### src/rtl/dht11_read_ctrl_if.sv
// Request/result bundle between the DHT11 read controller and its consumer
// (display or UART side): read request in, status pulses and frame bytes out.
interface dht11_read_ctrl_if;
   logic       en_set;
   logic       busy;
   logic       done;
   logic       err;
   logic [2:0] err_code;
   logic [7:0] hum_int;
   logic [7:0] hum_dec;
   logic [7:0] temp_int;
   logic [7:0] temp_dec;
   logic       chk_ok;

   modport master (
      output en_set,
      input  busy, done, err, err_code,
      input  hum_int, hum_dec, temp_int, temp_dec, chk_ok
   );

   modport slave (
      input  en_set,
      output busy, done, err, err_code,
      output hum_int, hum_dec, temp_int, temp_dec, chk_ok
   );
endinterface

### src/rtl/dht11_read_ctrl.sv
// DHT11 single-wire read sequencer: start pulse, response handshake, 40-bit
// capture and checksum, with its own pad synchronizer and microsecond timebase.
module dht11_read_ctrl #(
   parameter int CLK_PER_US   = 100,
   parameter int T_START_US   = 18000,
   parameter int T_TO_US      = 100,
   parameter int T_BIT_THR_US = 50
) (
   input  logic             clk,
   input  logic             rst,
   input  logic             dq_in,
   output logic             dq_oe,
   dht11_read_ctrl_if.slave bus
);

   localparam int PW = (CLK_PER_US > 1) ? $clog2(CLK_PER_US) : 1;
   localparam logic [PW-1:0] PRESC_LAST = PW'(CLK_PER_US - 1);
   localparam logic [14:0]   START_CNT  = 15'(T_START_US);
   localparam logic [14:0]   TO_CNT     = 15'(T_TO_US);
   localparam logic [14:0]   THR_CNT    = 15'(T_BIT_THR_US);
   localparam logic [14:0]   CNT_MAX    = 15'h7FFF;

   typedef enum logic [3:0] {
      IDLE,
      START_LOW,
      WAIT_RESP,
      RESP_LOW,
      RESP_HIGH,
      BIT_LOW,
      BIT_HIGH,
      FINISH,
      FAULT
   } state_t;

   state_t        state_reg, state_next;

   logic          sync1_reg, sync2_reg, hist_reg;
   logic          rise, fall;

   logic [PW-1:0] presc_reg, presc_next;
   logic          us_tick;
   logic [14:0]   us_cnt_reg, us_cnt_inc, us_cnt_next;
   logic          entry;
   logic          timeout;

   logic [38:0]   shift_reg;
   logic [39:0]   frame_next;
   logic [5:0]    idx_reg;
   logic          bit_val;
   logic [7:0]    frame_byte [5];
   logic [7:0]    sum_calc;
   logic          sum_ok;

   logic          accept;
   logic          take_bit;
   logic          last_bit;
   logic [2:0]    fault_code;

   logic          done_reg, err_reg, chk_ok_reg;
   logic [2:0]    err_code_reg;
   logic [7:0]    hum_int_reg, hum_dec_reg, temp_int_reg, temp_dec_reg;

   // Edges come from the synchronized level against a one-cycle history.
   assign rise = sync2_reg & ~hist_reg;
   assign fall = ~sync2_reg & hist_reg;

   assign us_tick    = (presc_reg == PRESC_LAST);
   assign presc_next = us_tick ? '0 : presc_reg + 1'b1;
   assign us_cnt_inc = (us_tick && us_cnt_reg != CNT_MAX) ? us_cnt_reg + 15'd1 : us_cnt_reg;
   assign entry      = (state_next != state_reg);
   assign us_cnt_next = entry ? 15'd0 : us_cnt_inc;
   assign timeout    = (us_cnt_reg == TO_CNT);

   // The falling edge lands on the last cycle of the high phase, so the count
   // including this cycle's tick is the full high time in microseconds.
   assign bit_val    = (us_cnt_inc > THR_CNT);
   assign frame_next = {shift_reg, bit_val};
   assign last_bit   = (idx_reg == 6'd39);

   genvar gi;
   generate
      for (gi = 0; gi < 5; gi++) begin : g_byte
         assign frame_byte[gi] = frame_next[8*gi +: 8];
      end
   endgenerate

   assign sum_calc = frame_byte[4] + frame_byte[3] + frame_byte[2] + frame_byte[1];
   assign sum_ok   = (sum_calc == frame_byte[0]);

   always_comb begin
      state_next = state_reg;
      accept     = 1'b0;
      take_bit   = 1'b0;
      fault_code = 3'd0;
      dq_oe      = 1'b0;
      case (state_reg)
         IDLE: begin
            if (bus.en_set) begin
               accept     = 1'b1;
               state_next = START_LOW;
            end
         end
         START_LOW: begin
            if (us_cnt_reg == START_CNT) begin
               state_next = WAIT_RESP;
            end else begin
               dq_oe = 1'b1;
            end
         end
         WAIT_RESP: begin
            if (fall) begin
               state_next = RESP_LOW;
            end else if (timeout) begin
               state_next = FAULT;
               fault_code = 3'd1;
            end
         end
         RESP_LOW: begin
            if (rise) begin
               state_next = RESP_HIGH;
            end else if (timeout) begin
               state_next = FAULT;
               fault_code = 3'd2;
            end
         end
         RESP_HIGH: begin
            if (fall) begin
               state_next = BIT_LOW;
            end else if (timeout) begin
               state_next = FAULT;
               fault_code = 3'd2;
            end
         end
         BIT_LOW: begin
            if (rise) begin
               state_next = BIT_HIGH;
            end else if (timeout) begin
               state_next = FAULT;
               fault_code = 3'd3;
            end
         end
         BIT_HIGH: begin
            if (fall) begin
               take_bit   = 1'b1;
               state_next = last_bit ? FINISH : BIT_LOW;
            end else if (timeout) begin
               state_next = FAULT;
               fault_code = 3'd3;
            end
         end
         FINISH:  state_next = IDLE;
         FAULT:   state_next = IDLE;
         default: state_next = IDLE;
      endcase
   end

   // Result registers load on entry to FINISH/FAULT so the pulse, its code
   // and the frame bytes all appear together while busy is still high.
   always_ff @(posedge clk) begin
      if (!rst) begin
         state_reg    <= IDLE;
         sync1_reg    <= 1'b0;
         sync2_reg    <= 1'b0;
         hist_reg     <= 1'b0;
         presc_reg    <= '0;
         us_cnt_reg   <= 15'd0;
         shift_reg    <= 39'd0;
         idx_reg      <= 6'd0;
         done_reg     <= 1'b0;
         err_reg      <= 1'b0;
         err_code_reg <= 3'd0;
         chk_ok_reg   <= 1'b0;
         hum_int_reg  <= 8'd0;
         hum_dec_reg  <= 8'd0;
         temp_int_reg <= 8'd0;
         temp_dec_reg <= 8'd0;
      end else begin
         state_reg  <= state_next;
         sync1_reg  <= dq_in;
         sync2_reg  <= sync1_reg;
         hist_reg   <= sync2_reg;
         presc_reg  <= entry ? '0 : presc_next;
         us_cnt_reg <= us_cnt_next;
         done_reg   <= 1'b0;
         err_reg    <= 1'b0;

         if (accept) begin
            idx_reg      <= 6'd0;
            shift_reg    <= 39'd0;
            err_code_reg <= 3'd0;
         end

         if (take_bit) begin
            shift_reg <= frame_next[38:0];
            idx_reg   <= idx_reg + 6'd1;
            if (last_bit) begin
               if (sum_ok) begin
                  hum_int_reg  <= frame_byte[4];
                  hum_dec_reg  <= frame_byte[3];
                  temp_int_reg <= frame_byte[2];
                  temp_dec_reg <= frame_byte[1];
                  chk_ok_reg   <= 1'b1;
                  done_reg     <= 1'b1;
               end else begin
                  chk_ok_reg   <= 1'b0;
                  err_reg      <= 1'b1;
                  err_code_reg <= 3'd4;
               end
            end
         end

         if (fault_code != 3'd0) begin
            err_reg      <= 1'b1;
            err_code_reg <= fault_code;
         end
      end
   end

   assign bus.busy     = (state_reg != IDLE);
   assign bus.done     = done_reg;
   assign bus.err      = err_reg;
   assign bus.err_code = err_code_reg;
   assign bus.chk_ok   = chk_ok_reg;
   assign bus.hum_int  = hum_int_reg;
   assign bus.hum_dec  = hum_dec_reg;
   assign bus.temp_int = temp_int_reg;
   assign bus.temp_dec = temp_dec_reg;

endmodule

### src/flat_wrapper.sv
// flat-port wrapper written by rule: the top's interface ports become plain ports
module dht11_read_ctrl_flat 
#(
   parameter int CLK_PER_US   = 100,
   parameter int T_START_US   = 18000,
   parameter int T_TO_US      = 100,
   parameter int T_BIT_THR_US = 50
)
  (clk, rst, dq_in, dq_oe, bus_en_set, bus_busy, bus_done, bus_err, bus_err_code, bus_hum_int, bus_hum_dec, bus_temp_int, bus_temp_dec, bus_chk_ok);
  dht11_read_ctrl_if bus_i ();
  input  logic clk;
  input  logic rst;
  input  logic dq_in;
  output logic dq_oe;
  input wire logic [$bits(bus_i.en_set)-1:0] bus_en_set;
  output wire logic [$bits(bus_i.busy)-1:0] bus_busy;
  output wire logic [$bits(bus_i.done)-1:0] bus_done;
  output wire logic [$bits(bus_i.err)-1:0] bus_err;
  output wire logic [$bits(bus_i.err_code)-1:0] bus_err_code;
  output wire logic [$bits(bus_i.hum_int)-1:0] bus_hum_int;
  output wire logic [$bits(bus_i.hum_dec)-1:0] bus_hum_dec;
  output wire logic [$bits(bus_i.temp_int)-1:0] bus_temp_int;
  output wire logic [$bits(bus_i.temp_dec)-1:0] bus_temp_dec;
  output wire logic [$bits(bus_i.chk_ok)-1:0] bus_chk_ok;
  assign bus_i.en_set = bus_en_set;
  assign bus_busy = bus_i.busy;
  assign bus_done = bus_i.done;
  assign bus_err = bus_i.err;
  assign bus_err_code = bus_i.err_code;
  assign bus_hum_int = bus_i.hum_int;
  assign bus_hum_dec = bus_i.hum_dec;
  assign bus_temp_int = bus_i.temp_int;
  assign bus_temp_dec = bus_i.temp_dec;
  assign bus_chk_ok = bus_i.chk_ok;
  dht11_read_ctrl #(.CLK_PER_US(CLK_PER_US), .T_START_US(T_START_US), .T_TO_US(T_TO_US), .T_BIT_THR_US(T_BIT_THR_US)) u_core (.clk(clk), .rst(rst), .dq_in(dq_in), .dq_oe(dq_oe), .bus(bus_i));
endmodule
### config.mk
export PLATFORM = ihp-sg13g2
export DESIGN_NAME = dht11_read_ctrl_flat
export DESIGN_NICKNAME = d
export VERILOG_FILES = /design/src/rtl/dht11_read_ctrl_if.sv /design/src/rtl/dht11_read_ctrl.sv /design/src/flat_wrapper.sv
export SDC_FILE = /design/constraint.sdc
export NUM_CORES = 1
export LEC_CHECK = 0
export BUFFER_PORTS_ARGS = -buffer_cell sg13g2_buf_1
export CAP_MARGIN = 20
export CORE_MARGIN = 18
export CORE_UTILIZATION = 35
export DETAILED_ROUTE_END_ITERATION = 12
export PLACE_DENSITY = 0.5
export RECOVER_POWER = 25
export SLEW_MARGIN = 20
export SYNTH_ARGS = -nofsm -noshare
export SYNTH_HDL_FRONTEND = slang
export SYNTH_SLANG_ARGS = --single-unit
### constraint.sdc
create_clock -name clk -period 1.8 [get_ports clk]
set_input_delay 0.27 -clock clk [delete_from_list [all_inputs] [get_ports clk]]
set_output_delay 0.27 -clock clk [all_outputs]
set_load 0.02 [all_outputs]
==> impl_summary.log, run 1 <==
[metrics] Routed Metal4 length: 283 um
[metrics] outcome: finished with violations
[metrics] sequential cell area fraction in the yosys report: 44.44%
[metrics] Hold Path Sink: u_core.sync1_reg
[metrics] Fillers: 2194
[metrics] switching part of the total power: 14.32%
[metrics] sum of routed wire segments on Metal2: 12.87 mm
[metrics] setup repair after global routing missed its margin: true
[metrics] Final Hold Violating Endpoints: 0
[metrics] first-pass GRT wire length: 39.28 mm
[metrics] total number of yosys warnings: 1
[metrics] portion of total power attributed to sequential cells: 61.0%
[metrics] max-cap viol count: 0
[metrics] count of buffers from port buffering: 43
[metrics] Clock Tree Root: sg13g2_buf_8
[metrics] Placed Instances: 1062
[metrics] total iterations of the first detailed-routing run: 4
[metrics] element type at the critical path end: flop
[metrics] DRT antenna net count: 0
[metrics] class of the worst hold path: in -> reg
[metrics] final worst path period need: 2.167 ns
[metrics] Post-layout nets: 1111
[metrics] wire length on Metal3: 11.24 mm
[metrics] mean number of vias per cell: 5.478
[metrics] CP startpoint kind: flop
[metrics] Cell Count, Final, Fillers Out: 1105
[metrics] post-CTS clock slew at the launch and capture registers of the worst setup and hold paths: 0.03 ns
[metrics] final WL: 24.40 mm
[metrics] Main synth FF type: sg13g2_dfrbpq_1
[metrics] effective utilization at floorplan: 35.61%
[metrics] fraction of layout cells with a size suffix above 1: 9.231%
[metrics] count of endpoints failing setup in the final report: 38
[metrics] maximum clock frequency: 0.4616 GHz
[metrics] Comb pwr share: 2.4%
[metrics] Inserted Clock Buffers: 17
[metrics] maximum clock path buffer count: 2
[metrics] worst-case vdd ir drop: 49.04 mV
[metrics] overflow left after global routing: 0
[metrics] slowest library cell on the worst path: sg13g2_nor4_2
[metrics] Clock power frac: 36.6%
[metrics] total of hold buffers inserted after clock tree synthesis: 0
[metrics] Total Die Area: 50100 um^2
[metrics] placement row count: 49
[metrics] number of instances on the worst hold path: 2
[metrics] average size of a mapped cell: 16.40 um^2
[metrics] clock network latency to the later pin of the worst-skew pair: 0.31 ns
[metrics] routed wire length per instance: 22.08 um
[metrics] classification of the worst setup path: reg -> reg
[metrics] delay of the slowest critical-path stage: 0.22 ns
[metrics] crit path DAT: 2.34 ns
[metrics] total standard cell area after synthesis: 12350 um^2
[metrics] initial drt markers: 247
[metrics] cell area reported after detailed placement: 14320 um^2
[metrics] tap cell count: 0
[metrics] overall die width: 223.8 um
[metrics] leakage power figure: 1255 nW
[metrics] Post-route DRC: 0
[metrics] Non-Filler Cell Area, Final: 15510 um^2
[metrics] cell internal pwr: 0.004746 W
[metrics] Final Cycle Share: 120.4%
[metrics] Layout area overhead: 25.58%
[metrics] instance count of the mapped netlist: 753
[metrics] P_sw: 0.0007933 W
[metrics] post-DP HPWL: 19.38 mm
[metrics] clock tree from TritonCTS: done
[metrics] number of global-route vias before repair: 6458
[metrics] number of antenna violations at the first check in global routing: 0
[metrics] RePlAce Congestion: 0.4738
[metrics] flip-flop count of the largest register, all copies and words added: 39
[metrics] vias after detailed routing: 6053
[metrics] worst path bufs/invs: 5
[metrics] chip height: 223.8 um
[metrics] largest net degree at the start of global routing: 17
[metrics] logic depth of the worst register-to-register path: 15
[metrics] CP Max Fanout: 8
[metrics] number of max-fanout violations in the final report: 1
[metrics] transition time at the pin with the least slew margin: 0.2493 ns
[metrics] post-route clock skew: 0.01588 ns
[metrics] library cells used by synthesis: 37
[metrics] register bit total from synthesis: 112
[metrics] Power Density: 357.3 nW/um^2
[metrics] top cell family by delay on the critical path: compound AO/OA/AOI/OAI gates
[metrics] clock sink count: 112
[metrics] count of pins on the block boundary: 44
[metrics] violated checks: fanout limit, setup timing
[metrics] Hold Crit Start: dq_in
[metrics] core area: 34670 um^2
[metrics] FF-to-FF setup slack: -0.37 ns
[metrics] sequence of cells on the critical path: buf_2 > o21ai_1 > a21o_2 > a21oi_2 > o21ai_1 > buf_2 > buf_1 > nand4_1 > a21oi_1 > a221oi_1 > nor4_2 > buf_8 > buf_16 > nand4_1 > a21oi_1
[metrics] Post-Place Worst Slack: -0.3928 ns
[metrics] total global-route track usage: 6.548%
[metrics] Max Transition Viols Final: 0
[metrics] worst flop-to-flop path startpoint: u_core.shift_reg[8]
[metrics] worst reg2reg endpoint: u_core.bus.hum_dec[3]
[metrics] worst rel slew slack: 90.06%
[metrics] worst setup margin: -0.3665 ns
[metrics] total number of H-tree levels: 4
[metrics] critical path required time: 1.98 ns
[metrics] count of antenna diodes in the layout: 0
## metrics by stage
stage / power [W] / hold slack, ns / utilization, % / TNS [ns]
after global routing: 0.005702 / 0.1115 / 44.73 / -17.65
after CTS: 0.005598 / 0.1001 / 43.97 / -10.25
after global placement: 0.003544 / 0.2566 / 41.29 / -12.97
final: 0.005541 / 0.1216 / 44.73 / -12.20
after detailed placement: 0.003543 / 0.2571 / 41.29 / -12.76
after floorplan: 0.003497 / 0.2490 / - / -4.227
## cells in the mapped netlist (11+ instances only)
library cell       n  area, um^2
sg13g2_dfrbpq_1  112        5487
sg13g2_nor2_1     82       595.1
sg13g2_a21oi_1    67       607.8
sg13g2_o21ai_1    61       553.4
sg13g2_xnor2_1    45       653.2
sg13g2_a22oi_1    42       455.6
sg13g2_nand4_1    42       457.2
sg13g2_nand2_1    39       283.0
sg13g2_buf_1      33       239.5
sg13g2_buf_8      20       471.7
sg13g2_nand3_1    19       172.4
sg13g2_and2_1     18       163.3
sg13g2_inv_1      17       92.53
sg13g2_a221oi_1   14       203.2
sg13g2_xor2_1     13       188.7
sg13g2_nor2b_1    12       108.9
sg13g2_nor3_1     12       108.9
sg13g2_a21o_1     11       139.7
sg13g2_and3_1     11       139.7
## layer usage
metal   GRT usage [%]  part of all wire [%]  up-vias
Metal2          15.49                    53     2662
Metal4              0                   1.2        0
Metal3          11.15                    46       52
Metal1              -                     -     3339
Metal5              0                     0        -
## cell usage in the layout, fill, tap and decap left out, types with 13 or more instances in the layout
master / count
sg13g2_inv_1: 17
sg13g2_nand2_1: 38
sg13g2_nor2_1: 80
sg13g2_a22oi_1: 42
sg13g2_buf_2: 36
sg13g2_a221oi_1: 14
sg13g2_buf_8: 19
sg13g2_nand4_1: 42
sg13g2_dfrbpq_1: 107
sg13g2_o21ai_1: 61
sg13g2_buf_16: 21
sg13g2_nand3_1: 19
sg13g2_a21oi_1: 63
sg13g2_tiehi: 112
sg13g2_and2_1: 18
sg13g2_xnor2_1: 45
sg13g2_xor2_1: 13
sg13g2_buf_1: 241
## cells by family after synthesis
logic type      after synthesis  synth area share, %
xor+xnor                     58                6.818
flops                       112                44.44
mux                           4               0.5878
compound gates              199                16.34
other cells                   1              0.05878
buf+inv                      97                10.80
simple gates                282                20.95
## power groups by stage
stage / clock network [W] / registers [W] / logic [W]
2_1_floorplan: 0 / 0.00341 / 0.0000860
3_3_place_gp: 0 / 0.00341 / 0.000132
3_5_place_dp: 0 / 0.00341 / 0.000131
4_1_cts: 0.00209 / 0.00338 / 0.000131
5_1_grt: 0.00217 / 0.00338 / 0.000152
6_report: 0.00203 / 0.00338 / 0.000132
## what timing repair did
item	4_1_cts	5_1_grt
endpoints found under the setup margin	38	61
pin swaps	27	29
gates resized for setup	13	18
setup buffers	11	16
## area by class of cell
cell class	instances	area [um^2]	area share, %
multi-input combinational	543	5576	35.95
sequential	112	5496	35.44
clock buffer	17	749.3	4.832
tie	112	812.9	5.242
timing repair buffer	303	2771	17.87
inverter	18	103.4	0.6669
## worst max-delay path by stage
stage                       endpoint  slack, ns  cells after the start                 start
5_1_grt        u_core.bus.hum_dec[3]      -0.51                     17   u_core.shift_reg[8]
3_5_place_dp   u_core.bus.hum_dec[3]      -0.39                     15   u_core.shift_reg[8]
3_3_place_gp   u_core.bus.hum_dec[2]      -0.39                     12  u_core.us_cnt_reg[2]
4_1_cts        u_core.bus.hum_dec[7]      -0.31                     13  u_core.us_cnt_reg[3]
2_1_floorplan  u_core.bus.hum_dec[6]      -0.13                     14  u_core.shift_reg[25]
6_report       u_core.bus.hum_dec[3]      -0.37                     15   u_core.shift_reg[8]
Note: power is estimated with default switching activity, not from simulation.
==> run 2: changes to the inputs <==
Settings changed: PLACE_DENSITY 0.5 to 0.56.
==> impl_summary.log, run 2 (synthesis results as in run 1) <==
[metrics] outcome: finished with violations
[metrics] violated checks: fanout limit, setup timing
[metrics] Post-Place Worst Slack: -0.3249 ns
[metrics] CP startpoint kind: flop
[metrics] end of the critical path: u_core.bus.hum_int[3]
[metrics] vias after detailed routing: 6120
[metrics] Util after Layout: 44.55%
[metrics] first-pass GRT wire length: 37.42 mm
[metrics] logic depth of the worst register-to-register path: 16
[metrics] wire length on Metal3: 11.21 mm
[metrics] overflow left after global routing: 0
[metrics] total number of H-tree levels: 4
[metrics] final worst path period need: 2.073 ns
[metrics] fraction of layout cells with a size suffix above 1: 9.900%
[metrics] RePlAce Congestion: 0.4726
[metrics] number of antenna violations at the first check in global routing: 0
[metrics] effective utilization at floorplan: 35.61%
[metrics] overall die width: 223.8 um
[metrics] core area: 34670 um^2
[metrics] flip-flop count of the largest register, all copies and words added: 39
[metrics] critical path startpoint: u_core.us_cnt_reg[0]
[metrics] worst setup margin: -0.2735 ns
[metrics] FF-to-FF setup slack: -0.27 ns
[metrics] delay of the slowest critical-path stage: 0.24 ns
[metrics] number of max-fanout violations in the final report: 1
[metrics] worst path bufs/invs: 6
[metrics] worst reg2reg endpoint: u_core.bus.hum_int[3]
[metrics] clock tree from TritonCTS: done
[metrics] Max Transition Viols Final: 0
[metrics] slowest library cell on the worst path: sg13g2_or4_1
[metrics] element type at the critical path end: flop
[metrics] Sequential cell area: 5496 um^2
[metrics] post-DP HPWL: 18.68 mm
[metrics] top cell family by delay on the critical path: simple AND/OR/NAND/NOR gates
[metrics] placement row count: 49
[metrics] max-cap viol count: 0
[metrics] final WL: 23.60 mm
[metrics] maximum clock path buffer count: 2
[metrics] worst flop-to-flop path startpoint: u_core.us_cnt_reg[0]
[metrics] total iterations of the first detailed-routing run: 4
[metrics] commonest non-fill, non-tap cell in the layout: sg13g2_buf_1
[metrics] class of the worst hold path: in -> reg
[metrics] setup repair after global routing missed its margin: true
[metrics] Worst path depth: 16
[metrics] transition time at the pin with the least slew margin: 0.2411 ns
[metrics] routed wire length per instance: 21.44 um
[metrics] leakage power figure: 1272 nW
[metrics] clock network latency to the later pin of the worst-skew pair: 0.31 ns
[metrics] total global-route track usage: 6.303%
[metrics] classification of the worst setup path: reg -> reg
[metrics] Power Density: 359.8 nW/um^2
[metrics] worst rel slew slack: 90.39%
[metrics] worst-case vdd ir drop: 12.79 mV
[metrics] sum of routed wire segments on Metal2: 12.06 mm
[metrics] post-CTS clock slew at the launch and capture registers of the worst setup and hold paths: 0.03 ns
[metrics] clock sink count: 112
[metrics] Clock Tree Root: sg13g2_buf_8
[metrics] initial drt markers: 297
[metrics] Inserted Clock Buffers: 17
[metrics] CP Max Fanout: 7
[metrics] post-route clock skew: 0.01445 ns
[metrics] Post-route DRC: 0
[metrics] crit path DAT: 2.26 ns
[metrics] Fillers: 2141
[metrics] maximum clock frequency: 0.4823 GHz
[metrics] count of buffers from port buffering: 43
[metrics] count of antenna diodes in the layout: 0
[metrics] Total Die Area: 50100 um^2
[metrics] leading cell types in the layout, fill and taps excluded: sg13g2_buf_1 (236), sg13g2_tiehi (112), sg13g2_dfrbpq_1 (107), sg13g2_nor2_1 (80), sg13g2_a21oi_1 (62)
[metrics] count of endpoints failing setup in the final report: 38
[metrics] Routed Metal4 length: 325 um
[metrics] count of pins on the block boundary: 44
[metrics] Post-layout nets: 1107
[metrics] critical path required time: 1.98 ns
[metrics] DRT antenna net count: 0
[metrics] sequence of cells on the critical path: nand4_1 > nor4_2 > buf_2 > buf_2 > a21oi_2 > nand3b_1 > nand3_1 > buf_4 > xnor2_1 > buf_1 > nand4_1 > or4_1 > buf_8 > buf_8 > o21ai_1 > a21oi_1
[metrics] mean number of vias per cell: 5.559
[metrics] largest net degree at the start of global routing: 17
[metrics] total negative setup slack: -9.178 ns
[metrics] Layout area overhead: 25.08%
[metrics] total of hold buffers inserted after clock tree synthesis: 0
[metrics] chip height: 223.8 um
[metrics] number of global-route vias before repair: 6175
[metrics] Final Cycle Share: 115.2%
[metrics] area of combinational cells with multiple inputs: 5621 um^2
[metrics] Final Hold Violating Endpoints: 0
[metrics] tap cell count: 0
[run 2: routing by layer]
metal / up-vias / track usage [%] / part of all wire (%)
Metal2: 2718 / 14.43 / 51
Metal3: 77 / 11.10 / 48
Metal4: 0 / 0 / 1.4
Metal5: - / 0 / 0
Metal1: 3325 / - / -
[run 2: area by class of cell]
cell class | count | area share, %
Multi-Input combinational cell | 543 | 36.39
Tie cell | 112 | 5.263
Timing Repair Buffer | 299 | 17.28
Clock buffer | 17 | 4.851
Sequential cell | 112 | 35.58
Inverter | 18 | 0.6343
[run 2: repair_timing]
action / 4_1_cts / 5_1_grt
pin swaps: 30 / 45
hold endpoints to repair: 0 / 0
setup buffers: 8 / 18
gates resized for setup: 14 / 32
endpoints found under the setup margin: 48 / 61
[run 2: where the power goes]
| group | internal, W | total, W | switching (W) |
|---|---|---|---|
| Clock | 0.00133 | 0.00204 | 0.000711 |
| Sequential | 0.00338 | 0.00338 | 0.00000279 |
| Combinational | 0.0000387 | 0.000134 | 0.0000950 |
[run 2: per-stage QoR]
stage                     total power [W]  hold WS [ns]  std cells  area, um^2
after floorplan                  0.003497        0.2490        864       13180
after global placement           0.003537        0.2586       1058       14240
after detailed placement         0.003536        0.2580       1059       14240
after CTS                        0.005605       0.09511       1083       15110
after global routing             0.005716        0.1052       1101       15450
final                            0.005557        0.1183       1101       15450
[run 2: how the worst min path moves through the flow]
stage / from / to / depth (start not counted)
finish: dq_in / u_core.sync1_reg / 2
CTS: dq_in / u_core.sync1_reg / 2
global placement: u_core.sync1_reg / u_core.sync2_reg / 1
floorplan: u_core.sync1_reg / u_core.sync2_reg / 1
global route: dq_in / u_core.sync1_reg / 2
detailed placement: u_core.sync1_reg / u_core.sync2_reg / 1
==> run 3: changes to the inputs <==
Settings changed: SETUP_SLACK_MARGIN set to 0.3.
==> impl_summary.log, run 3 (synthesis results as in run 1) <==
[metrics] Fillers: 2154
[metrics] Worst path depth: 14
[metrics] total number of H-tree levels: 4
[metrics] worst rel slew slack: 91.52%
[metrics] DRT antenna net count: 0
[metrics] logic depth of the worst register-to-register path: 14
[metrics] vias after detailed routing: 6074
[metrics] CP Max Fanout: 8
[metrics] effective utilization at floorplan: 35.61%
[metrics] largest net degree at the start of global routing: 17
[metrics] leakage power figure: 1258 nW
[metrics] CP startpoint kind: flop
[metrics] routed wire length per instance: 21.47 um
[metrics] fraction of layout cells with a size suffix above 1: 12.13%
[metrics] sequence of cells on the critical path: o21ai_1 > buf_1 > buf_1 > a21oi_1 > o21ai_1 > xor2_1 > xnor2_1 > a21o_1 > nand4_1 > nor4_2 > buf_8 > buf_16 > nand4_1 > a21oi_1
[metrics] total of hold buffers inserted after clock tree synthesis: 0
[metrics] transition time at the pin with the least slew margin: 0.2127 ns
[metrics] final WL: 23.90 mm
[metrics] clock sink count: 112
[metrics] final worst path period need: 2.039 ns
[metrics] count of antenna diodes in the layout: 0
[metrics] worst setup margin: -0.2388 ns
[metrics] class of the worst hold path: in -> reg
[metrics] count of endpoints failing setup in the final report: 38
[metrics] Non-Filler Cell Area, Final: 15590 um^2
[metrics] number of antenna violations at the first check in global routing: 0
[metrics] outcome: finished with violations
[metrics] overflow left after global routing: 0
[metrics] total global-route track usage: 6.451%
[metrics] placement row count: 49
[metrics] Inserted Clock Buffers: 17
[metrics] count of buffers from port buffering: 43
[metrics] number of instances on the worst hold path: 2
[metrics] chip height: 223.8 um
[metrics] leading cell types in the layout, fill and taps excluded: sg13g2_buf_1 (247), sg13g2_tiehi (112), sg13g2_dfrbpq_1 (102), sg13g2_nor2_1 (65), sg13g2_a21oi_1 (63)
[metrics] slowest library cell on the worst path: sg13g2_dfrbpq_2
[metrics] critical path required time: 1.97 ns
[metrics] core area: 34670 um^2
[metrics] number of global-route vias before repair: 6367
[metrics] Post-route DRC: 0
[metrics] Layout area overhead: 26.29%
[metrics] total negative setup slack: -7.700 ns
[metrics] Sequential cell area: 5505 um^2
[metrics] clock network latency to the later pin of the worst-skew pair: 0.31 ns
[metrics] top cell family by delay on the critical path: compound AO/OA/AOI/OAI gates
[metrics] area of combinational cells with multiple inputs: 5699 um^2
[metrics] Clock Tree Root: sg13g2_buf_8
[metrics] maximum clock path buffer count: 2
[metrics] initial drt markers: 223
[metrics] mean number of vias per cell: 5.457
[metrics] post-DP HPWL: 18.34 mm
[metrics] violated checks: fanout limit, setup timing
[metrics] worst path bufs/invs: 4
[metrics] sum of internal, switching and leakage power: 0.005589 W
[metrics] count of pins on the block boundary: 44
[metrics] Util after Layout: 44.98%
[metrics] first-pass GRT wire length: 38.55 mm
[metrics] flip-flop count of the largest register, all copies and words added: 39
[metrics] Final Cycle Share: 113.3%
[metrics] classification of the worst setup path: reg -> reg
[metrics] overall die width: 223.8 um
[metrics] Post-layout nets: 1119
[metrics] post-CTS clock slew at the launch and capture registers of the worst setup and hold paths: 0.03 ns
[metrics] setup repair after global routing missed its margin: true
[metrics] number of max-fanout violations in the final report: 1
[metrics] cell area reported after detailed placement: 14210 um^2
[metrics] total iterations of the first detailed-routing run: 5
[metrics] Total Die Area: 50100 um^2
[metrics] delay of the slowest critical-path stage: 0.20 ns
[metrics] max-cap viol count: 0
[metrics] RePlAce Congestion: 0.4719
[metrics] clock tree from TritonCTS: done
[metrics] element type at the critical path end: flop
[metrics] Final Hold Violating Endpoints: 0
[metrics] post-route clock skew: 0.01462 ns
[metrics] Max Transition Viols Final: 0
[metrics] crit path DAT: 2.21 ns
[metrics] Power Density: 358.4 nW/um^2
[metrics] commonest non-fill, non-tap cell in the layout: sg13g2_buf_1
[metrics] worst-case vdd ir drop: 15.55 mV
[metrics] tap cell count: 0
[metrics] maximum clock frequency: 0.4905 GHz
run 3: cell types whose count changed in the layout (fill, tap and decap cells not counted), moves of 2 or more:
cell	previous run	this run
sg13g2_nor2_1	80	65
sg13g2_nor3_1	9	7
sg13g2_buf_2	37	39
sg13g2_nor2_2	2	17
sg13g2_buf_1	236	247
sg13g2_nor3_2	4	6
sg13g2_buf_8	21	18
sg13g2_dfrbpq_1	107	102
sg13g2_buf_4	4	6
sg13g2_dfrbpq_2	5	10
run 3: cell type report:
type / count / area share (%)
flip-flops and latches: 112 / 35.30
inverters: 18 / 0.6632
clock buffers: 17 / 4.805
multi-input cells: 543 / 36.54
repair buffers: 311 / 17.48
tie cells: 112 / 5.212
run 3: through the flow:
stage / std cells / setup WS (ns) / hold slack [ns]
after global placement: 1054 / -0.3258 / 0.2546
final: 1113 / -0.2388 / 0.1193
after detailed placement: 1054 / -0.3181 / 0.2582
after floorplan: 864 / -0.1349 / 0.2490
after CTS: 1101 / -0.2453 / 0.08633
after global routing: 1113 / -0.3983 / 0.1007
run 3: worst paths after layout:
kind	startpoint	end	slack (ns)
min	dq_in	u_core.sync1_reg	0.12
max	u_core.shift_reg[9]	u_core.bus.hum_dec[6]	-0.24
max reg2reg	u_core.shift_reg[9]	u_core.bus.hum_dec[6]	-0.24
min reg2reg	u_core.sync1_reg	u_core.sync2_reg	0.26
run 3: repair_timing:
item,4_1_cts,5_1_grt
resized for setup,42,21
endpoints found under the setup margin,83,81
setup buffers,30,12
gates cloned,0,0
pin swaps,65,42
run 3: per-layer routing:
metal | up-vias | GRT usage, % | wire length, um
Metal1 | 3352 | - | -
Metal2 | 2626 | 15.36 | 12490
Metal3 | 96 | 10.91 | 10920
Metal4 | 0 | 0 | 486
Metal5 | - | 0 | 0
run 3: power by group:
part | internal (W) | switching (W) | total [W]
clock network | 0.00133 | 0.000737 | 0.00207
logic | 0.0000400 | 0.0000986 | 0.000139
registers | 0.00338 | 0.00000307 | 0.00338
total | 0.00475 | 0.000838 | 0.00559
